Note: the PDK is modified. The flow below ran on ASAP7 with modified .lib files, in which the cells' delays, pin capacitances and power were randomly rescaled. The results are therefore not those of the original ASAP7. The other PDK files (.lef, .gds, wire RC) are unchanged.

==> src/rtl/out_fm_tile_rd_gen.sv <==
// Walks one out_fm tile in (tn, tr, tc) order, issues word reads and realigns the
// returned data into a push stream with exactly Tn*Tr*(Tc+TILE_ROW_OFFSET) words.
module out_fm_tile_rd_gen #(
    parameter int AW              = 16,
    parameter int CW              = 16,
    parameter int DW              = 32,
    parameter int N               = 32,
    parameter int R               = 64,
    parameter int C               = 32,
    parameter int M               = 1,
    parameter int K               = 1,
    parameter int S               = 1,
    parameter int Tn              = 16,
    parameter int Tr              = 64,
    parameter int Tc              = 16,
    parameter int TILE_ROW_OFFSET = 2,
    parameter int RD_LATENCY      = 2,
    parameter int OUT_FM_BASE     = 0
) (
    input  logic          clk,
    input  logic          rst,
    input  logic          start,
    input  logic [CW-1:0] tile_base_n,
    input  logic [CW-1:0] tile_base_row,
    input  logic [CW-1:0] tile_base_col,
    input  logic          fifo_almost_full,
    output logic          mem_rd_en,
    output logic [AW-1:0] mem_rd_addr,
    input  logic [DW-1:0] mem_rd_data,
    output logic          fifo_push_tmp,
    output logic [DW-1:0] data_to_fifo_tmp,
    output logic          busy,
    output logic          done
);
    // M, K, S only keep the parameter list uniform with sibling blocks.
    localparam int IW = CW + 1;
    localparam int PW = 2 * CW + 4 + 0 * (M + K + S);
    localparam logic [CW-1:0] TC_LAST = CW'(Tc + TILE_ROW_OFFSET - 1);
    localparam logic [CW-1:0] TR_LAST = CW'(Tr - 1);
    localparam logic [CW-1:0] TN_LAST = CW'(Tn - 1);

    typedef enum logic [1:0] {IDLE, ISSUE, DRAIN, DONE} state_t;

    state_t                state_q;
    logic [CW-1:0]         tn_q, tr_q, tc_q;
    logic [CW-1:0]         bn_q, br_q, bc_q;
    logic                  tok_vld_q, tok_zero_q;
    logic [RD_LATENCY-1:0] dl_vld_q, dl_zero_q;
    logic                  mem_rd_en_q, push_q, busy_q, done_q;
    logic [AW-1:0]         mem_rd_addr_q;
    logic [DW-1:0]         data_q;

    logic [IW-1:0] n_abs, r_abs, c_abs;
    logic          legal, issue_go, last_idx, dl_empty;
    logic [AW-1:0] rd_addr_d;

    always_comb begin
        n_abs     = {1'b0, bn_q} + {1'b0, tn_q};
        r_abs     = {1'b0, br_q} + {1'b0, tr_q};
        c_abs     = {1'b0, bc_q} + {1'b0, tc_q};
        legal     = (n_abs < IW'(N)) && (r_abs < IW'(R)) && (c_abs < IW'(C));
        // Wide intermediate keeps the row/column products exact before truncation.
        rd_addr_d = AW'(PW'(OUT_FM_BASE)
                        + (PW'(n_abs) * PW'(R) + PW'(r_abs)) * PW'(C)
                        + PW'(c_abs));
        issue_go  = (state_q == ISSUE) && !fifo_almost_full;
        last_idx  = (tc_q == TC_LAST) && (tr_q == TR_LAST) && (tn_q == TN_LAST);
        dl_empty  = !tok_vld_q && !(|dl_vld_q);
    end

    always_ff @(posedge clk or posedge rst) begin
        if (rst) begin
            state_q       <= IDLE;
            tn_q          <= '0;
            tr_q          <= '0;
            tc_q          <= '0;
            bn_q          <= '0;
            br_q          <= '0;
            bc_q          <= '0;
            tok_vld_q     <= 1'b0;
            tok_zero_q    <= 1'b0;
            dl_vld_q      <= '0;
            dl_zero_q     <= '0;
            mem_rd_en_q   <= 1'b0;
            mem_rd_addr_q <= '0;
            push_q        <= 1'b0;
            data_q        <= '0;
            busy_q        <= 1'b0;
            done_q        <= 1'b0;
        end else begin
            mem_rd_en_q   <= issue_go && legal;
            mem_rd_addr_q <= (issue_go && legal) ? rd_addr_d : '0;
            tok_vld_q     <= issue_go;
            tok_zero_q    <= !legal;

            // Token line tracks the memory latency so is_zero meets its data word.
            dl_vld_q[0]  <= tok_vld_q;
            dl_zero_q[0] <= tok_zero_q;
            for (int i = 1; i < RD_LATENCY; i++) begin
                dl_vld_q[i]  <= dl_vld_q[i-1];
                dl_zero_q[i] <= dl_zero_q[i-1];
            end
            push_q <= dl_vld_q[RD_LATENCY-1];
            data_q <= dl_zero_q[RD_LATENCY-1] ? '0 : mem_rd_data;

            case (state_q)
                IDLE: begin
                    if (start) begin
                        bn_q    <= tile_base_n;
                        br_q    <= tile_base_row;
                        bc_q    <= tile_base_col;
                        tn_q    <= '0;
                        tr_q    <= '0;
                        tc_q    <= '0;
                        state_q <= ISSUE;
                        busy_q  <= 1'b1;
                    end
                end
                ISSUE: begin
                    if (issue_go) begin
                        if (tc_q == TC_LAST) begin
                            tc_q <= '0;
                            if (tr_q == TR_LAST) begin
                                tr_q <= '0;
                                tn_q <= (tn_q == TN_LAST) ? '0 : tn_q + 1'b1;
                            end else begin
                                tr_q <= tr_q + 1'b1;
                            end
                        end else begin
                            tc_q <= tc_q + 1'b1;
                        end
                        if (last_idx) state_q <= DRAIN;
                    end
                end
                DRAIN: begin
                    if (dl_empty) begin
                        state_q <= DONE;
                        done_q  <= 1'b1;
                    end
                end
                default: begin
                    state_q <= IDLE;
                    done_q  <= 1'b0;
                    busy_q  <= 1'b0;
                end
            endcase
        end
    end

    assign mem_rd_en        = mem_rd_en_q;
    assign mem_rd_addr      = mem_rd_addr_q;
    assign fifo_push_tmp    = push_q;
    assign data_to_fifo_tmp = data_q;
    assign busy             = busy_q;
    assign done             = done_q;

endmodule

==> config.mk <==
export PLATFORM = asap7
export DESIGN_NAME = out_fm_tile_rd_gen
export DESIGN_NICKNAME = d
export VERILOG_FILES = /design/src/rtl/out_fm_tile_rd_gen.sv
export SDC_FILE = /design/constraint.sdc
export NUM_CORES = 1
export LEC_CHECK = 0
export ABC_AREA = 1
export BC_NLDM_LIB_FILES = /design/modified/asap7sc7p5t_AO_RVT_FF_nldm_211120.lib /design/modified/asap7sc7p5t_INVBUF_RVT_FF_nldm_220122.lib /design/modified/asap7sc7p5t_OA_RVT_FF_nldm_211120.lib /design/modified/asap7sc7p5t_SIMPLE_RVT_FF_nldm_211120.lib /design/modified/asap7sc7p5t_SEQ_RVT_FF_nldm_220123.lib
export BUFFER_PORTS_ARGS = -buffer_cell BUFx2_ASAP7_75t_R
export CORE_MARGIN = 2
export CORE_UTILIZATION = 35
export CORNER = BC
export DETAILED_ROUTE_END_ITERATION = 10
export PLACE_DENSITY = 0.51
export SYNTH_ARGS = -nofsm -noshare
export SYNTH_HDL_FRONTEND = slang
export SYNTH_SLANG_ARGS = --single-unit
==> constraint.sdc <==
# times in ps, capacitances in fF
create_clock -name clk -period 790 [get_ports clk]
set_input_delay 158 -clock clk [delete_from_list [all_inputs] [get_ports clk]]
set_output_delay 158 -clock clk [all_outputs]
set_load 1 [all_outputs]
==> asap7_excerpts/config.mk <==
# Excerpt of asap7/config.mk
# A value set with ?= is a default, which the design's own settings replace.
export DONT_USE_CELLS          = *x1p*_ASAP7* *xp*_ASAP7*
export DONT_USE_CELLS          += SDF* ICG*
export IO_PLACER_H             ?= M4
export IO_PLACER_V             ?= M5
export PLACE_DENSITY ?= 0.60
export MIN_ROUTING_LAYER       ?= M2
export MIN_CLK_ROUTING_LAYER   ?= M4
export MAX_ROUTING_LAYER       ?= M7
==> asap7_excerpts/tech.lef <==
# Excerpt of asap7/lef/asap7_tech_1x_201209.lef
LAYER M1
  TYPE ROUTING ;
  DIRECTION VERTICAL ;
  PITCH 0.036 ;
  WIDTH 0.018 ;
END M1
LAYER M2
  TYPE ROUTING ;
  DIRECTION HORIZONTAL ;
  WIDTH 0.018 ;
  PITCH 0.045 0.036 ;
END M2
LAYER M3
  TYPE ROUTING ;
  DIRECTION VERTICAL ;
  PITCH 0.036 ;
  WIDTH 0.018 ;
END M3
LAYER M4
  TYPE ROUTING ;
  DIRECTION HORIZONTAL ;
  PITCH 0.048 ;
  WIDTH 0.024 ;
END M4
LAYER M5
  TYPE ROUTING ;
  DIRECTION VERTICAL ;
  PITCH 0.048 ;
  WIDTH 0.024 ;
END M5
LAYER M6
  TYPE ROUTING ;
  DIRECTION HORIZONTAL ;
  PITCH 0.064 ;
  WIDTH 0.032 ;
END M6
LAYER M7
  TYPE ROUTING ;
  DIRECTION VERTICAL ;
  PITCH 0.064 ;
  WIDTH 0.032 ;
  TYPE ROUTING ;
  DIRECTION VERTICAL ;
END M7
# Excerpt of asap7/lef/asap7sc7p5t_28_R_1x_220121a.lef
SITE asap7sc7p5t
  CLASS CORE ;
  SIZE 0.054 BY 0.270 ;
END asap7sc7p5t
==> asap7_excerpts/setRC.tcl <==
# Excerpt of asap7/setRC.tcl
# kohm/um and fF/um, for estimates until the routed wires are extracted.
set_layer_rc -layer M2 -resistance 4.62311E-02 -capacitance 1.84542E-01
set_layer_rc -layer M3 -resistance 3.63251E-02 -capacitance 1.53955E-01
set_layer_rc -layer M4 -resistance 2.03083E-02 -capacitance 1.89434E-01
set_layer_rc -layer M5 -resistance 1.93005E-02 -capacitance 1.71593E-01
set_layer_rc -layer M6 -resistance 1.18619E-02 -capacitance 1.76146E-01
set_layer_rc -layer M7 -resistance 1.25311E-02 -capacitance 1.47030E-01
set_wire_rc -signal -resistance 3.23151E-02 -capacitance 1.73323E-01
set_wire_rc -clock -resistance 5.13971E-02 -capacitance 1.44549E-01
==> asap7_excerpts/modified/cells.lib <==
/* modified .lib: these are not the original PDK's values */
/* Excerpt of the modified library that the flow read. Cells: for some kinds of gate, the type with
   the most total area after synthesis (run 1). It also covers part of the worst setup path after
   layout (run 1). Some of that path's arcs have their delay table, with only the index points near
   the path's slews and loads. Of an arc's conditions, only those that set its delay on the path are
   kept. The other tables are samples, cut to their first index points. Units and nominal
   conditions, the same in each file, are given once. Other cells, attributes and tables are
   omitted. */
/* /design/modified/asap7sc7p5t_AO_RVT_FF_nldm_211120.lib (modified) */
library (asap7sc7p5t_AO_RVT_FF_nldm_211120) {
  delay_model : table_lookup;
  capacitive_load_unit (1,ff);
  leakage_power_unit : "1pW";
  time_unit : "1ps";
  voltage_unit : "1V";
  input_threshold_pct_fall : 50;
  input_threshold_pct_rise : 50;
  nom_voltage : 0.77;
  output_threshold_pct_fall : 50;
  output_threshold_pct_rise : 50;
  slew_lower_threshold_pct_fall : 10;
  slew_lower_threshold_pct_rise : 10;
  slew_upper_threshold_pct_fall : 90;
  slew_upper_threshold_pct_rise : 90;
  lu_table_template (delay_template_7x7_x1) {
    variable_1 : input_net_transition;
    variable_2 : total_output_net_capacitance;
  }
  cell (AO21x1_ASAP7_75t_R) {
    area : 0.08748;
    leakage_power () {
      value : 84.4756;
    }
    pin (Y) {
      direction : output;
      function : "(A1 * A2) + (B)";
      timing () {
        related_pin : "A1";
        timing_sense : positive_unate;
        timing_type : combinational;
        cell_rise (delay_template_7x7_x1) {
          index_1 ("5, 10");
          index_2 ("0.72, 1.44, 2.88");
          values ( \
            "17.5969, 20.8431, 26.6576", \
            "18.8498, 22.1014, 27.9082" \
          );
        }
      }
    }
    pin (A1) {
      direction : input;
      capacitance : 0.74401;
      rise_capacitance : 0.74401;
      fall_capacitance : 0.733916;
    }
    pin (A2) {
      direction : input;
      capacitance : 0.761008;
      rise_capacitance : 0.761008;
      fall_capacitance : 0.760801;
    }
    pin (B) {
      direction : input;
      capacitance : 0.761356;
      rise_capacitance : 0.752182;
      fall_capacitance : 0.761356;
    }
  }
}
/* /design/modified/asap7sc7p5t_INVBUF_RVT_FF_nldm_220122.lib (modified) */
library (asap7sc7p5t_INVBUF_RVT_FF_nldm_211120) {
  lu_table_template (delay_template_7x7_x1) {
    variable_1 : input_net_transition;
    variable_2 : total_output_net_capacitance;
  }
  cell (BUFx2_ASAP7_75t_R) {
    area : 0.0729;
    leakage_power () {
      value : 96.5462;
    }
    pin (Y) {
      direction : output;
      function : "A";
      timing () {
        related_pin : "A";
        timing_sense : positive_unate;
        timing_type : combinational;
        cell_rise (delay_template_7x7_x1) {
          index_1 ("5, 10, 20");
          index_2 ("1.44, 2.88");
          values ( \
            "16.9396, 19.9925", \
            "18.975, 22.0201", \
            "22.5822, 25.6083" \
          );
        }
      }
    }
    pin (A) {
      direction : input;
      capacitance : 0.663598;
      rise_capacitance : 0.663598;
      fall_capacitance : 0.663212;
    }
  }
  cell (INVx1_ASAP7_75t_R) {
    area : 0.04374;
    leakage_power () {
      value : 52.8382;
    }
    pin (Y) {
      direction : output;
      function : "!A";
      timing () {
        related_pin : "A";
        timing_sense : negative_unate;
        timing_type : combinational;
        cell_fall (delay_template_7x7_x1) {
          index_1 ("10, 20, 40, 80");
          index_2 ("1.44, 2.88, 5.76");
          values ( \
            "9.28595, 13.3025, 21.0303", \
            "11.8874, 16.7999, 24.8616", \
            "15.2295, 21.8723, 31.8824", \
            "19.3342, 28.1046, 41.6835" \
          );
        }
      }
    }
    pin (A) {
      direction : input;
      capacitance : 0.738413;
      rise_capacitance : 0.738372;
      fall_capacitance : 0.738413;
    }
  }
}
/* /design/modified/asap7sc7p5t_OA_RVT_FF_nldm_211120.lib (modified) */
library (asap7sc7p5t_OA_RVT_FF_nldm_211120) {
  lu_table_template (delay_template_7x7_x1) {
    variable_1 : input_net_transition;
    variable_2 : total_output_net_capacitance;
  }
  cell (OA21x2_ASAP7_75t_R) {
    area : 0.10206;
    pin (Y) {
      direction : output;
      function : "(A1 * B) + (A2 * B)";
      timing () {
        related_pin : "A1";
        timing_sense : positive_unate;
        timing_type : combinational;
        cell_fall (delay_template_7x7_x1) {
          index_1 ("10, 20");
          index_2 ("1.44, 2.88");
          values ( \
            "22.7501, 25.8755", \
            "25.5209, 28.6366" \
          );
        }
      }
    }
    pin (A1) {
      direction : input;
      capacitance : 0.562705;
      rise_capacitance : 0.555209;
      fall_capacitance : 0.562705;
    }
    pin (A2) {
      direction : input;
      capacitance : 0.590126;
      rise_capacitance : 0.590126;
      fall_capacitance : 0.590063;
    }
    pin (B) {
      direction : input;
      capacitance : 0.579052;
      rise_capacitance : 0.579052;
      fall_capacitance : 0.572619;
    }
  }
  cell (OAI21x1_ASAP7_75t_R) {
    area : 0.11664;
    leakage_power () {
      value : 171.245;
    }
    pin (Y) {
      direction : output;
      function : "(!A1 * !A2) + (!B)";
    }
    pin (A1) {
      direction : input;
      capacitance : 1.12768;
      rise_capacitance : 1.12768;
      fall_capacitance : 1.11468;
    }
    pin (A2) {
      direction : input;
      capacitance : 0.981817;
      rise_capacitance : 0.980625;
      fall_capacitance : 0.981817;
    }
    pin (B) {
      direction : input;
      capacitance : 1.25479;
      rise_capacitance : 1.25423;
      fall_capacitance : 1.25479;
    }
  }
}
/* /design/modified/asap7sc7p5t_SIMPLE_RVT_FF_nldm_211120.lib (modified) */
library (asap7sc7p5t_SIMPLE_RVT_FF_nldm_250407) {
  lu_table_template (delay_template_7x7) {
    variable_1 : input_net_transition;
    variable_2 : total_output_net_capacitance;
  }
  power_lut_template (power_template_7x7) {
    variable_1 : input_transition_time;
    variable_2 : total_output_net_capacitance;
  }
  cell (AND2x2_ASAP7_75t_R) {
    area : 0.08748;
    cell_leakage_power : 95.959;
    leakage_power () {
      value : 95.959;
    }
    pin (Y) {
      direction : output;
      function : "(A * B)";
      timing () {
        related_pin : "A";
        timing_sense : positive_unate;
        timing_type : combinational;
        cell_rise (delay_template_7x7) {
          index_1 ("10, 20");
          index_2 ("2.88, 5.76");
          values ( \
            "14.6983, 18.2011", \
            "16.1236, 19.6367" \
          );
        }
      }
      internal_power () {
        related_pin : "B";
        rise_power (power_template_7x7) {
          index_1 ("5, 10");
          index_2 ("1.44, 2.88");
          values ( \
            "0.664095, 0.686272", \
            "0.654053, 0.673438" \
          );
        }
      }
    }
    pin (A) {
      direction : input;
      capacitance : 0.667322;
      rise_capacitance : 0.667322;
      fall_capacitance : 0.653998;
    }
    pin (B) {
      direction : input;
      capacitance : 0.680873;
      rise_capacitance : 0.679844;
      fall_capacitance : 0.680873;
    }
  }
  cell (FAx1_ASAP7_75t_R) {
    area : 0.20412;
    cell_leakage_power : 164.336;
    leakage_power () {
      value : 164.336;
    }
    pin (CON) {
      direction : output;
      function : "(!A * !B) + (!A * !CI) + (!B * !CI)";
      timing () {
        related_pin : "B";
        timing_sense : negative_unate;
        timing_type : combinational;
        when : "(A * !CI)";
        cell_fall (delay_template_7x7) {
          index_1 ("40, 80");
          index_2 ("0.72, 1.44, 2.88");
          values ( \
            "25.7615, 30.7521, 39.3121", \
            "32.3236, 38.8415, 50.0216" \
          );
        }
      }
    }
    pin (SN) {
      direction : output;
      function : "(A * B * !CI) + (A * !B * CI) + (!A * B * CI) + (!A * !B * !CI)";
    }
    pin (A) {
      direction : input;
      capacitance : 2.08415;
      rise_capacitance : 2.08415;
      fall_capacitance : 2.08223;
    }
    pin (B) {
      direction : input;
      capacitance : 2.28682;
      rise_capacitance : 2.28348;
      fall_capacitance : 2.28682;
    }
    pin (CI) {
      direction : input;
      capacitance : 1.68432;
      rise_capacitance : 1.68202;
      fall_capacitance : 1.68432;
    }
  }
  cell (NAND2x1_ASAP7_75t_R) {
    area : 0.08748;
    cell_leakage_power : 70.1019;
    leakage_power () {
      value : 70.1019;
    }
    pin (Y) {
      direction : output;
      function : "(!A) + (!B)";
      timing () {
        related_pin : "B";
        timing_sense : negative_unate;
        timing_type : combinational;
        cell_rise (delay_template_7x7) {
          index_1 ("20, 40");
          index_2 ("1.44, 2.88");
          values ( \
            "10.7856, 14.5024", \
            "14.2716, 19.1511" \
          );
        }
      }
      internal_power () {
        related_pin : "B";
        rise_power (power_template_7x7) {
          index_1 ("5, 10");
          index_2 ("0.72, 1.44");
          values ( \
            "0.442876, 0.484207", \
            "0.403929, 0.439788" \
          );
        }
      }
    }
    pin (A) {
      direction : input;
      capacitance : 1.41346;
      rise_capacitance : 1.41346;
      fall_capacitance : 1.36936;
    }
    pin (B) {
      direction : input;
      capacitance : 1.41552;
      rise_capacitance : 1.41341;
      fall_capacitance : 1.41552;
    }
  }
  cell (NOR2x1_ASAP7_75t_R) {
    area : 0.08748;
    cell_leakage_power : 56.4237;
    leakage_power () {
      value : 56.4237;
    }
    pin (Y) {
      direction : output;
      function : "(!A * !B)";
      timing () {
        related_pin : "A";
        timing_sense : negative_unate;
        timing_type : combinational;
        cell_rise (delay_template_7x7) {
          index_1 ("5, 10");
          index_2 ("0.72, 1.44");
          values ( \
            "8.85511, 11.3205", \
            "10.4457, 12.9898" \
          );
        }
      }
    }
    pin (A) {
      direction : input;
      capacitance : 1.39448;
      rise_capacitance : 1.34752;
      fall_capacitance : 1.39448;
    }
    pin (B) {
      direction : input;
      capacitance : 1.41336;
      rise_capacitance : 1.41336;
      fall_capacitance : 1.41085;
    }
  }
  cell (OR2x2_ASAP7_75t_R) {
    area : 0.08748;
    cell_leakage_power : 181.558;
    leakage_power () {
      value : 181.558;
    }
    pin (Y) {
      direction : output;
      function : "(A) + (B)";
      timing () {
        related_pin : "A";
        timing_sense : positive_unate;
        timing_type : combinational;
        cell_rise (delay_template_7x7) {
          index_1 ("5, 10");
          index_2 ("1.44, 2.88");
          values ( \
            "16.7119, 19.4676", \
            "18.5379, 21.2865" \
          );
        }
      }
    }
    pin (A) {
      direction : input;
      capacitance : 0.545413;
      rise_capacitance : 0.533435;
      fall_capacitance : 0.545413;
    }
    pin (B) {
      direction : input;
      capacitance : 0.54344;
      rise_capacitance : 0.54344;
      fall_capacitance : 0.542897;
    }
  }
  cell (TIEHIx1_ASAP7_75t_R) {
    area : 0.04374;
    cell_leakage_power : 1.28862;
    leakage_power () {
      value : 1.28862;
    }
    pin (H) {
      direction : output;
      function : "1";
    }
  }
  cell (XNOR2x2_ASAP7_75t_R) {
    area : 0.16038;
    pin (Y) {
      direction : output;
      function : "(A * B) + (!A * !B)";
      timing () {
        related_pin : "A";
        timing_sense : negative_unate;
        timing_type : combinational;
        when : "!B";
        cell_fall (delay_template_7x7) {
          index_1 ("5, 10, 20");
          index_2 ("1.44, 2.88, 5.76");
          values ( \
            "24.8801, 27.5099, 31.8453", \
            "26.3624, 28.9906, 33.322", \
            "28.7981, 31.4148, 35.7466" \
          );
        }
      }
    }
    pin (A) {
      direction : input;
      capacitance : 1.37444;
      rise_capacitance : 1.3663;
      fall_capacitance : 1.37444;
    }
    pin (B) {
      direction : input;
      capacitance : 1.28821;
      rise_capacitance : 1.28821;
      fall_capacitance : 1.16614;
    }
  }
  cell (XOR2x2_ASAP7_75t_R) {
    area : 0.16038;
    cell_leakage_power : 236.58;
    leakage_power () {
      value : 236.58;
    }
    pin (Y) {
      direction : output;
      function : "(A * !B) + (!A * B)";
    }
    pin (A) {
      direction : input;
      capacitance : 1.2647;
      rise_capacitance : 1.16677;
      fall_capacitance : 1.2647;
    }
    pin (B) {
      direction : input;
      capacitance : 1.37381;
      rise_capacitance : 1.37381;
      fall_capacitance : 1.3655;
    }
  }
}
/* /design/modified/asap7sc7p5t_SEQ_RVT_FF_nldm_220123.lib (modified) */
library (asap7sc7p5t_SEQ_RVT_FF_nldm_220123) {
  lu_table_template (delay_template_7x7) {
    variable_1 : input_net_transition;
    variable_2 : total_output_net_capacitance;
  }
  power_lut_template (passive_power_template_7x1) {
    variable_1 : input_transition_time;
  }
  cell (DFFASRHQNx1_ASAP7_75t_R) {
    area : 0.37908;
    leakage_power () {
      value : 202.111;
    }
    pin (QN) {
      direction : output;
      function : "IQN";
      timing () {
        related_pin : "CLK";
        timing_sense : non_unate;
        timing_type : rising_edge;
        cell_rise (delay_template_7x7) {
          index_1 ("10, 20");
          index_2 ("2.88, 5.76, 11.52");
          values ( \
            "38.2667, 46.0075, 59.2075", \
            "40.4329, 48.1761, 61.3711" \
          );
        }
      }
    }
    pin (CLK) {
      direction : input;
      capacitance : 0.508184;
      rise_capacitance : 0.508184;
      fall_capacitance : 0.507988;
      internal_power () {
        when : "(!D * !RESETN * !SETN * !QN)";
        rise_power (passive_power_template_7x1) {
          index_1 ("5, 10, 20");
          values ( \
            "0.404745, 0.398889, 0.393216" \
          );
        }
      }
    }
    pin (D) {
      direction : input;
      capacitance : 0.629663;
      rise_capacitance : 0.629663;
      fall_capacitance : 0.626716;
    }
    pin (RESETN) {
      direction : input;
      capacitance : 0.810938;
      rise_capacitance : 0.810938;
      fall_capacitance : 0.808306;
    }
    pin (SETN) {
      direction : input;
      capacitance : 1.1761;
      rise_capacitance : 1.17373;
      fall_capacitance : 1.1761;
    }
    ff (IQN,IQNN) {
      clear : "!SETN";
      clocked_on : "CLK";
      next_state : "!D";
      preset : "!RESETN";
    }
  }
}
The following results are with the modified .lib, not the original.
* After elaboration in Yosys (flattened, before gate mapping)
Cells that the tools add are included.
** Storage, ports and cells
- Memories kept :: 0
- Latch bits :: 0
- Output and inout bits :: 52
- Input bits :: 84
- Flip-flop bits (word level) :: 156
- Memory bits (read-only) :: 0
- Logic and storage cells :: 88
- Memory bits (writable) :: 0
** Operators by class
- Add/sub/neg operators :: 8
- Order comparisons :: 3
- Multiplexer cells :: 24
- Div/mod/pow operators :: 0
- Reduce and logical (&&, ||, !) cells :: 23
- Bitwise operators :: 2
- Shift operators :: 0
- Eq/ne operators :: 11
- Multipliers :: 0
** Operator list (number)
- $mux 16 :: 11
- $pmux 16 s2 :: 3
- $add 16x16->17 :: 3
- $add 16x1->16 const B :: 3
- $lt 17x6->1 const B :: 2
- $mux 32 :: 1
- $lt 17x7->1 const B :: 1
- $add 16x16->16 :: 1
- $eq 16x4->1 const B :: 1
- $eq 16x5->1 const B :: 1
- $eq 16x6->1 const B :: 1
- $add 11x11->11 :: 1
- $mux 2 :: 4
- $ne 2x2->1 const B :: 4
- $reduce_and 4->1 :: 2
- $logic_and 1x1->1 :: 7
- $pmux 2 s3 :: 1
- $reduce_and 2->1 :: 3
- $reduce_or 2->1 :: 3
- $reduce_and 5->1 :: 1
- $logic_not 1->1 :: 4
- $ne 2x1->1 const B :: 2
- $pmux 1 s2 :: 2
- $reduce_and 3->1 :: 1
- other kinds (6) :: 8

* Logic depth before layout (Yosys ltp)
Gate-level depths: netlist (run 1).
- Depth in word-level cells :: 6
- Depth in mapped cells :: 21
- Gate-level depth less buffers :: 21

* Worst setup path after synthesis (run 1)
Ideal clock, no wire load.
- Kind :: flip-flop to flip-flop
- Start point :: register tr_q[6]
- End point :: register mem_rd_addr_q[15] (netlist: mem_rd_addr[15])
- Stages on the path, launching flop included :: 21
- Setup slack :: 356.8 ps
- Buffers on the path :: 0
- Library setup time :: 11.6 ps
- Required time :: 778.4 ps
- Clock period less this slack :: 433.2 ps
- Arrival time :: 421.5 ps
- Path through :: DFFASRHQNx1 > INVx1 > NAND2x1 > AND2x2 > INVx1 > OA21x2 > NAND2x1 > INVx1 > AND2x2 > XOR2x2 > INVx1 > FAx1 > INVx1 > FAx1 > FAx1 > XOR2x2 > XNOR2x2 > XOR2x2 > XOR2x2 > NAND2x1 > AND2x2
** On the way
- Cells in the longest elaborated chain, start to end :: 6
- Elaborated cells on any way between the ends :: 8
- Those cells by class :: add/sub (3); order compare (1); mux (1); reduce/logical (3)
** RTL lines
- from (decl) :: RTL line 45 : logic [CW-1:0] tn_q, tr_q, tc_q;
- from (signal assigned) :: RTL line 127 : tr_q <= tr_q + 1'b1;
- $add 16x16->17 * :: RTL line 59 : r_abs = {1'b0, br_q} + {1'b0, tr_q};
- branches (longest 4 deep; another with $add 16x16->16)
- $mux 16 * :: RTL line 92 : mem_rd_addr_q <= (issue_go && legal) ? rd_addr_d : '0;
- to (signal assigned) :: RTL line 92
- to (decl) :: RTL line 50 : logic [AW-1:0] mem_rd_addr_q;
Mark *: on every way between the ends.
A chain may end at the register's enable or synchronous reset.

* Worst setup path after layout (run 1)
Same ends and word-level chain as after synthesis.

* The excerpt's cells in the synthesized netlist (run 1)
** Instances and area
- DFFASRHQNx1 :: number 156, total area 59.136 µm²
- NAND2x1 :: number 215, total area 18.808 µm²
- AND2x2 :: number 139, total area 12.160 µm²
- INVx1 :: number 227, total area 9.929 µm²
- XOR2x2 :: number 46, total area 7.377 µm²
- AO21x1 :: number 79, total area 6.911 µm²
- OAI21x1 :: number 32, total area 3.732 µm²
- OA21x2 :: number 33, total area 3.368 µm²
- XNOR2x2 :: number 21, total area 3.368 µm²
- NOR2x1 :: number 34, total area 2.974 µm²
- FAx1 :: number 8, total area 1.633 µm²
- BUFx2 :: number 21, total area 1.531 µm²
- OR2x2 :: number 10, total area 0.875 µm²
- TIEHIx1 :: number 1, total area 0.044 µm²
- types not in the excerpt (24) :: number 238, total area 25.952 µm²
- total :: number 1260, total area 157.799 µm²

* Cell delays on the worst setup path of the routed design (run 1)
With extracted wires. A load is pins plus wire; the timer also models wire resistance, so a delay can differ from the table's value at that load.
** Start of the path
- Kind :: flip-flop to flip-flop
- Launch clock arrival :: 103.7 ps
** Arc by arc
- DFFASRHQNx1 :: pins CLK -> QN, edges rise -> rise, wire delay to the input 0.0 ps, input transition 18.0 ps, fanout 3, load 3.76 fF, arc delay 42.1 ps
- INVx1 :: pins A -> Y, edges rise -> fall, wire delay to the input 0.7 ps, input transition 26.9 ps, fanout 4, load 4.30 fF, arc delay 22.6 ps
- NAND2x1 :: pins B -> Y, edges fall -> rise, wire delay to the input 0.2 ps, input transition 32.2 ps, fanout 3, load 2.07 fF, arc delay 14.8 ps
- AND2x2 :: pins A -> Y, edges rise -> rise, wire delay to the input 0.1 ps, input transition 17.6 ps, fanout 4, load 3.79 fF, arc delay 16.6 ps
- INVx1 :: pins A -> Y, edges rise -> fall, wire delay to the input 0.4 ps, input transition 13.0 ps, fanout 2, load 2.45 fF, arc delay 13.0 ps
- OA21x2 :: pins A1 -> Y, edges fall -> fall, wire delay to the input 0.1 ps, input transition 17.9 ps, fanout 1, load 1.54 fF, arc delay 25.1 ps
- NAND2x1 :: pins A -> Y, edges fall -> rise, wire delay to the input 0.2 ps, input transition 10.6 ps, fanout 3, load 3.63 fF, arc delay 14.5 ps
- INVx1 :: pins A -> Y, edges rise -> fall, wire delay to the input 0.6 ps, input transition 23.1 ps, fanout 2, load 1.50 fF, arc delay 12.6 ps
- AND2x2 :: pins A -> Y, edges fall -> fall, wire delay to the input 0.1 ps, input transition 15.4 ps, fanout 2, load 2.55 fF, arc delay 16.1 ps
- XOR2x2 :: pins A -> Y, edges fall -> rise, wire delay to the input 0.1 ps, input transition 8.2 ps, fanout 2, load 2.94 fF, arc delay 27.6 ps
- INVx1 :: pins A -> Y, edges rise -> fall, wire delay to the input 0.2 ps, input transition 13.8 ps, fanout 1, load 2.17 fF, arc delay 12.4 ps
- FAx1 :: pins A -> CON, edges fall -> rise, wire delay to the input 0.1 ps, input transition 16.6 ps, fanout 1, load 0.77 fF, arc delay 21.6 ps
- INVx1 :: pins A -> Y, edges rise -> fall, wire delay to the input 0.0 ps, input transition 34.4 ps, fanout 1, load 1.86 fF, arc delay 16.0 ps
- FAx1 :: pins CI -> CON, edges fall -> rise, wire delay to the input 0.2 ps, input transition 20.5 ps, fanout 1, load 2.38 fF, arc delay 33.7 ps
- FAx1 :: pins B -> CON, edges rise -> fall, wire delay to the input 0.1 ps, input transition 53.2 ps, fanout 1, load 1.40 fF, arc delay 33.1 ps
- XOR2x2 :: pins B -> Y, edges fall -> rise, wire delay to the input 0.1 ps, input transition 39.2 ps, fanout 1, load 1.40 fF, arc delay 33.1 ps
- XNOR2x2 :: pins A -> Y, edges rise -> fall, wire delay to the input 0.1 ps, input transition 9.5 ps, fanout 1, load 1.71 fF, arc delay 26.6 ps
- XOR2x2 :: pins B -> Y, edges fall -> rise, wire delay to the input 0.3 ps, input transition 9.8 ps, fanout 1, load 1.44 fF, arc delay 25.8 ps
- XOR2x2 :: pins B -> Y, edges rise -> fall, wire delay to the input 0.1 ps, input transition 9.1 ps, fanout 1, load 1.56 fF, arc delay 20.6 ps
- NAND2x1 :: pins A -> Y, edges fall -> rise, wire delay to the input 0.2 ps, input transition 9.1 ps, fanout 1, load 0.97 fF, arc delay 8.2 ps
- AND2x2 :: pins B -> Y, edges rise -> rise, wire delay to the input 0.1 ps, input transition 9.5 ps, fanout 1, load 0.84 fF, arc delay 12.0 ps
** End of the path
- Arrival time :: 556.1 ps
- Required time :: 869.7 ps
- Setup slack :: 313.6 ps

The following results are with the modified .lib, not the original.
==> flow_metrics.tcl, run 1 <==
set metrics [dict create \
    drive_gt1_frac 0.299 \
    critical_path_class "register to register" \
    min_to "dl_zero_q[0]" \
    post-synth-top-area-cell "DFFASRHQNx1" \
    hold_viol_final 0 \
    synth.ff_latch_count 156 \
    grt_start_max_net_pins 77 \
    synth_top_cells_by_count "INVx1, NAND2x1, DFFASRHQNx1" \
    ctsHoldBuffers 0 \
    wl_m3_um 1680 \
    num_vias 10800 \
    m2_usage 0.166 \
    worst_slew_pin_slew_ps 244 \
    wl_um 3630 \
    required_ps 870 \
    rr_endpoint "mem_rd_addr[15]" \
    ys_warn_count 1 \
    yosysTopAreaCellShare 0.375 \
    crit-reg2reg-launch "tr_q[6]" \
    cts.clk_slew.worst_paths_ps 18 \
    nets 1639 \
    io_pins 136 \
    path_max_fanout 4 \
    wl_m2_um 1590 \
    via_per_inst 6.30 \
    fin_cells 1716 \
    min_period_over_period 0.603 \
    dpl.cell_count 1684 \
    synthArstFlopShare 1.00 \
    status "finished, final reports clean" \
    synth_area_um2 158 \
    postSynthCellCount 1260 \
    grtUsagem4 0.0252 \
    rsz0062_at_grt "false" \
    portBuffers 135 \
    remaining_drc_errors 0 \
    die_h_um 25.2 \
    synth_area_leaders "DFFASRHQNx1, NAND2x1, AND2x2" \
    postCtsSetupBuffers 0 \
    fin_crit_ps 476 \
    insertion_delay_ps 104 \
    cts_tree "done" \
    wl_m4_um 246 \
    wl_per_cell_um 2.11 \
    grt_pass1_vias 9921 \
    dieArea_um2 637 \
    crit_path_start_kind "register" \
    gr-usage-m3 0.131 \
    fmax_mhz 2100 \
    rrSetupSlack_ps 314 \
    start_util 0.354 \
    routabilityCongestion 0.590 \
    track_usage 0.0697 \
    antenna_left 0 \
    setup_viol 0 \
    crit_path_end_kind "register" \
    diodes 0 \
    clockBufferDepth 2 \
    numCtsBuffers 17 \
    ys_types 38 \
    cts_sinks 156 \
    min_from "tok_zero_q" \
    reg2reg_depth 20 \
    synth_ff_type "DFFASRHQNx1" \
    grt-busiest-layer "M2" \
    fp.dieW_um 25.2 \
    ir_drop_uv 3580 \
    slew_violations 0 \
    yosysMostFrequentCell "INVx1" \
    grt_first_pass_wirelength_um 5570 \
    drt_first_pass_iters 4 \
    cts_root_buf "BUFx4" \
    post_cts_resized 0 \
    syn_avg_cell_area_um2 0.125 \
    maxCapViolCount 0 \
    finalPower_mw 1.99 \
    num_rows 78 \
    syn_to_final_growth_pct 16.1 \
    p_leak_nw 124 \
    core-area_um2 446 \
    hpwl_um 2910 \
    power.density_nw_per_um2 10900 \
    setup_tns_ps 0 \
    hold_path_depth 1 \
    hold_path_class "register to register" \
    relSlewSlack 0.238 \
    drt_iter0_markers 200 \
    grt_remaining_overflow 0 \
    cp_data_arrival_time_ps 556 \
    ctsHtreeMaxLevel 4 \
    ys_seq_area_frac 0.375 \
    clock_skew_ps 16.5 \
]
## sequential cells by signal (all words and copies together), names as in the netlist
name / cells
fifo_push_tmp: 1
dl_zero_q: 2
mem_rd_addr: 16
state_q: 2
dl_vld_q: 2
busy: 1
tn_q: 16
tok_zero_q: 1
br_q: 16
bn_q: 16
tr_q: 16
bc_q: 16
tc_q: 16
data_to_fifo_tmp: 32
tok_vld_q: 1
done: 1
mem_rd_en: 1
## cells in the final DEF, fill, tap and decap left out, types with 4 or more instances in the layout
| cell | instances |
|---|---|
| FAx1 | 8 |
| XOR2x2 | 46 |
| AND4x1 | 19 |
| AO21x1 | 79 |
| INVx4 | 4 |
| XNOR2x2 | 21 |
| OAI21x1 | 32 |
| INVx1 | 225 |
| MAJx2 | 12 |
| BUFx2 | 138 |
| INVx2 | 10 |
| BUFx24 | 4 |
| AOI21x1 | 11 |
| TIEHIx1 | 156 |
| OR2x2 | 10 |
| AND2x4 | 10 |
| NAND2x1 | 215 |
| DFFASRHQNx1 | 156 |
| AND5x1 | 7 |
| BUFx10 | 16 |
| NAND3x1 | 25 |
| NOR2x1 | 34 |
| OA21x2 | 33 |
| AND2x2 | 139 |
| NAND2x2 | 6 |
| AND3x1 | 114 |
## layout make-up
type	count	area (um^2)
Clock buffer	25	5.51
Clock inverter	7	0.642
Fill cell	2432	263
Inverter	237	10.6
Multi-Input combinational cell	841	85.9
Sequential cell	156	59.1
Tap cell	156	4.55
Tie cell	156	6.82
Timing Repair Buffer	138	10.2
## worst max-delay path by stage
stage | startpoint | end | slack (ps) | depth (start not counted)
detailed placement | start | tc_q[7] | 245 | 6
floorplan | rst | bc_q[0] | 276 | 1
global placement | start | bn_q[0] | 246 | 5
finish | tr_q[6] | mem_rd_addr[15] | 314 | 20
CTS | tr_q[6] | mem_rd_addr[15] | 325 | 20
global route | tr_q[6] | mem_rd_addr[15] | 297 | 20
## critical path, stage by stage (launching register included)
cell	delay, ps
DFFASRHQNx1	42
INVx1	23
NAND2x1	15
AND2x2	17
INVx1	13
OA21x2	25
NAND2x1	14
INVx1	13
AND2x2	16
XOR2x2	28
INVx1	12
FAx1	22
INVx1	16
FAx1	34
FAx1	33
XOR2x2	33
XNOR2x2	27
XOR2x2	26
XOR2x2	21
NAND2x1	8
AND2x2	12
## cells by family after synthesis
group / share of synthesized area
simple gates: 0.350
compound gates: 0.102
flops: 0.375
buf+inv: 0.0808
other cells: 0.000277
xor+xnor: 0.0725
fa+ha+maj: 0.0203
## power by group
| group | internal [mW] | switching [mW] | total [mW] | leakage, nW |
|---|---|---|---|---|
| clock network | 0.315 | 0.133 | 0.448 | 6.69 |
| logic | 0.532 | 0.574 | 1.11 | 100 |
| registers | 0.357 | 0.0790 | 0.436 | 17.4 |
| total | 1.20 | 0.786 | 1.99 | 124 |
## layer usage
| metal | vias up | part of all wire |
|---|---|---|
| M1 | 4317 | - |
| M2 | 6034 | 0.44 |
| M3 | 386 | 0.46 |
| M4 | 80 | 0.068 |
| M5 | 0 | 0.030 |
| M6 | 0 | 0 |
| M7 | - | 0 |
## metrics by stage
| stage | worst slack (ps) | area [um^2] | hold slack, ps | utilization |
|---|---|---|---|---|
| after floorplan | 276 | 165 | 26.6 | - |
| after global placement | 246 | 177 | 27.3 | 0.397 |
| after detailed placement | 245 | 177 | 27.0 | 0.397 |
| after CTS | 325 | 183 | 23.0 | 0.411 |
| after global routing | 297 | 183 | 26.4 | 0.411 |
| final | 314 | 183 | 24.5 | 0.411 |
(Power assumes the default switching activity.)
==> inputs of run 2 (changes only) <==
--- a/config.mk
+++ b/config.mk
@@ -5,7 +5,7 @@
 export SDC_FILE = /design/constraint.sdc
 export NUM_CORES = 1
 export LEC_CHECK = 0
-export ABC_AREA = 1
+export ABC_AREA = 0
 export BC_NLDM_LIB_FILES = /design/modified/asap7sc7p5t_AO_RVT_FF_nldm_211120.lib /design/modified/asap7sc7p5t_INVBUF_RVT_FF_nldm_220122.lib /design/modified/asap7sc7p5t_OA_RVT_FF_nldm_211120.lib /design/modified/asap7sc7p5t_SIMPLE_RVT_FF_nldm_211120.lib /design/modified/asap7sc7p5t_SEQ_RVT_FF_nldm_220123.lib
 export BUFFER_PORTS_ARGS = -buffer_cell BUFx2_ASAP7_75t_R
 export CORE_MARGIN = 2
==> constraint.sdc (replaced) <==
# times in ps, capacitances in fF
create_clock -name clk -period 470 [get_ports clk]
set_input_delay 94 -clock clk [delete_from_list [all_inputs] [get_ports clk]]
set_output_delay 94 -clock clk [all_outputs]
set_load 1 [all_outputs]
The following results are with the modified .lib, not the original.
==> run 2 against run 1 <==
Compared with the run above: clock skew is 9.0 ps lower; power rose by 74%; non-clock buffer count rose by 28; combinational power rose by 83%; global-route usage down 0.41 points; critical path depth decreased by 2; highest routed layer unchanged.
==> flow_metrics.tcl, run 2 <==
set metrics [dict create \
    status "finished, final reports clean" \
    crit-reg2reg-launch "tr_q[0]" \
    critPathCapture "mem_rd_addr[15]" \
    power.density_nw_per_um2 19100 \
    synth_area_leaders "DFFASRHQNx1, XOR2x2, XNOR2x2" \
    min_period_over_period 0.992 \
    maxCapViolCount 0 \
    start_util 0.358 \
    cp_data_arrival_time_ps 554 \
    reg2reg_depth 18 \
    slew_violations 0 \
    ys_types 47 \
    rsz0062_at_grt "true" \
    mostFrequentLayoutCells "DFFASRHQNx1, TIEHIx1, BUFx2" \
    insertion_delay_ps 94 \
    relSlewSlack 0.285 \
    io_pins 136 \
    wl_per_cell_um 2.24 \
    rr_endpoint "mem_rd_addr[15]" \
    dieArea_um2 633 \
    num_rows 77 \
    cp-startpoint "tr_q[0]" \
    setup_tns_ps 0 \
    track_usage 0.0655 \
    p_leak_nw 134 \
    fin_crit_ps 466 \
    path_max_fanout 4 \
    ir_drop_uv 5990 \
    cts_root_buf "BUFx4" \
    grt_pass1_vias 9516 \
    hold_path_depth 2 \
    synth_ff_type "DFFASRHQNx1" \
    fin_cells 1539 \
    cts.clk_slew.worst_paths_ps 18 \
    ctsHtreeMaxLevel 4 \
    ys_warn_count 1 \
    worst_slew_pin_slew_ps 229 \
    drive_gt1_frac 0.438 \
    portBuffers 135 \
    synth_area_um2 157 \
    synth.ff_latch_count 156 \
    hpwl_um 2720 \
    fmax_mhz 2140 \
    required_ps 557 \
    num_vias 10500 \
    die_h_um 25.2 \
    ctsHoldBuffers 0 \
    via_per_inst 6.83 \
    cts_tree "done" \
    routabilityCongestion 0.545 \
    hold_viol_final 0 \
    crit_path_start_kind "register" \
    synthArstFlopShare 1.00 \
    grt_remaining_overflow 0 \
    nets 1464 \
    grt_first_pass_wirelength_um 5330 \
    remaining_drc_errors 0 \
    dpl.cell_count 1504 \
    clockBufferDepth 2 \
    wl_um 3450 \
    critical_path_class "register to register" \
    core-area_um2 438 \
    ys_seq_area_frac 0.377 \
    synth_top_cells_by_count "DFFASRHQNx1, INVx1, NAND2x1" \
    setup_viol 0 \
    numCtsBuffers 17 \
    yosysTopAreaCellShare 0.377 \
    drt_first_pass_iters 3 \
    syn_avg_cell_area_um2 0.142 \
    n_fill_cell 2260 \
    crit_path_end_kind "register" \
    postSynthCellCount 1107 \
    fp.dieW_um 25.2 \
    cts_sinks 156 \
    clock_skew_ps 7.51 \
    rrSetupSlack_ps 4 \
    post-synth-top-area-cell "DFFASRHQNx1" \
    drt_iter0_markers 257 \
    yosysMostFrequentCell "DFFASRHQNx1" \
    hold_path_class "primary input to register" \
    syn_to_final_growth_pct 15.6 \
    antenna_left 0 \
    diodes 0 \
    largest_reg_flops 32 \
    grt_start_max_net_pins 78 \
]
## run 2: cell types whose count changed after synthesis, moves of 23 or more
| cell | before | now |
|---|---|---|
| OR3x1 | 2 | 40 |
| BUFx2 | 21 | 60 |
| AND3x1 | 114 | 40 |
| AO21x1 | 79 | 28 |
| INVx1 | 227 | 100 |
| XNOR2x2 | 21 | 57 |
| NAND2x1 | 215 | 98 |
| AND2x2 | 139 | 91 |
| OA21x2 | 33 | 75 |
| NAND3x1 | 25 | 2 |
| OR2x2 | 10 | 35 |
| OA211x2 | 1 | 28 |
## run 2: per-layer routing
metal | track usage | wire, um
M5 | 0.0199 | 88
M3 | 0.112 | 1480
M6 | 0 | 0
M4 | 0.0189 | 223
M2 | 0.172 | 1650
M7 | 0 | 0
## run 2: worst max-delay path: stages (launching register included)
cell and delay, ps:
DFFASRHQNx1 44, NOR2x2 16, FAx1 42, BUFx3 32, XNOR2x2 27, XNOR2x2 28, INVx2 8, OA211x2 33
AOI221x1 25, NAND2x1 7, OA21x2 18, FAx1 20, INVx1 16, AND4x1 14, OA211x2 29, OR5x1 38
AND5x1 16, MAJx2 23, OA21x2 21
## run 2: area by class of cell
type	count	area, um^2	share of cell area
multi-input cells	774	87.4	0.482
clock inverters	7	0.627	0.00346
clock buffers	25	5.50	0.0303
well taps	154	4.49	0.0248
tie cells	156	6.82	0.0376
repair buffers	166	12.8	0.0705
flip-flops and latches	156	59.1	0.326
inverters	101	4.51	0.0249
## run 2: cells by family after synthesis
kind of cell,share of synthesized area
fa+ha+maj,0.0339
flops,0.377
simple gates,0.233
buf+inv,0.0655
xor+xnor,0.123
other cells,0.000279
compound gates,0.167
## run 2: where the power goes
part           switching [mW]  internal [mW]  leakage (nW)
Combinational           0.827           1.20           110
Sequential              0.141          0.554          18.2
Clock                   0.219          0.521          6.64
Total                    1.19           2.27           134
## run 2: worst min path at each step
stage / slack, ps / end / start
floorplan: 27 / dl_zero_q[0] / tok_zero_q
global placement: 27 / dl_zero_q[1] / dl_zero_q[0]
detailed placement: 27 / dl_zero_q[1] / dl_zero_q[0]
CTS: 6 / data_to_fifo_tmp[17] / mem_rd_data[17]
global route: 4 / data_to_fifo_tmp[1] / mem_rd_data[1]
finish: 14 / data_to_fifo_tmp[25] / mem_rd_data[25]
## run 2: through the flow
| step | total power [mW] | util | setup slack (ps) | area, um^2 | hold slack [ps] |
|---|---|---|---|---|---|
| 5_1_grt | 3.57 | 0.414 | -9.98 | 181 | 4.43 |
| 2_1_floorplan | 2.56 | - | 2.62 | 164 | 26.6 |
| 4_1_cts | 3.46 | 0.413 | 0.0739 | 181 | 5.89 |
| 6_report | 3.46 | 0.414 | 3.73 | 181 | 13.6 |
| 3_3_place_gp | 2.71 | 0.399 | 9.11 | 175 | 26.7 |
| 3_5_place_dp | 2.72 | 0.399 | 4.28 | 175 | 27.0 |
## run 2: timing repair
item | in CTS | in global routing
endpoints found under the setup margin | 0 | 2
setup buffers | 0 | 3
resized for setup | 0 | 3
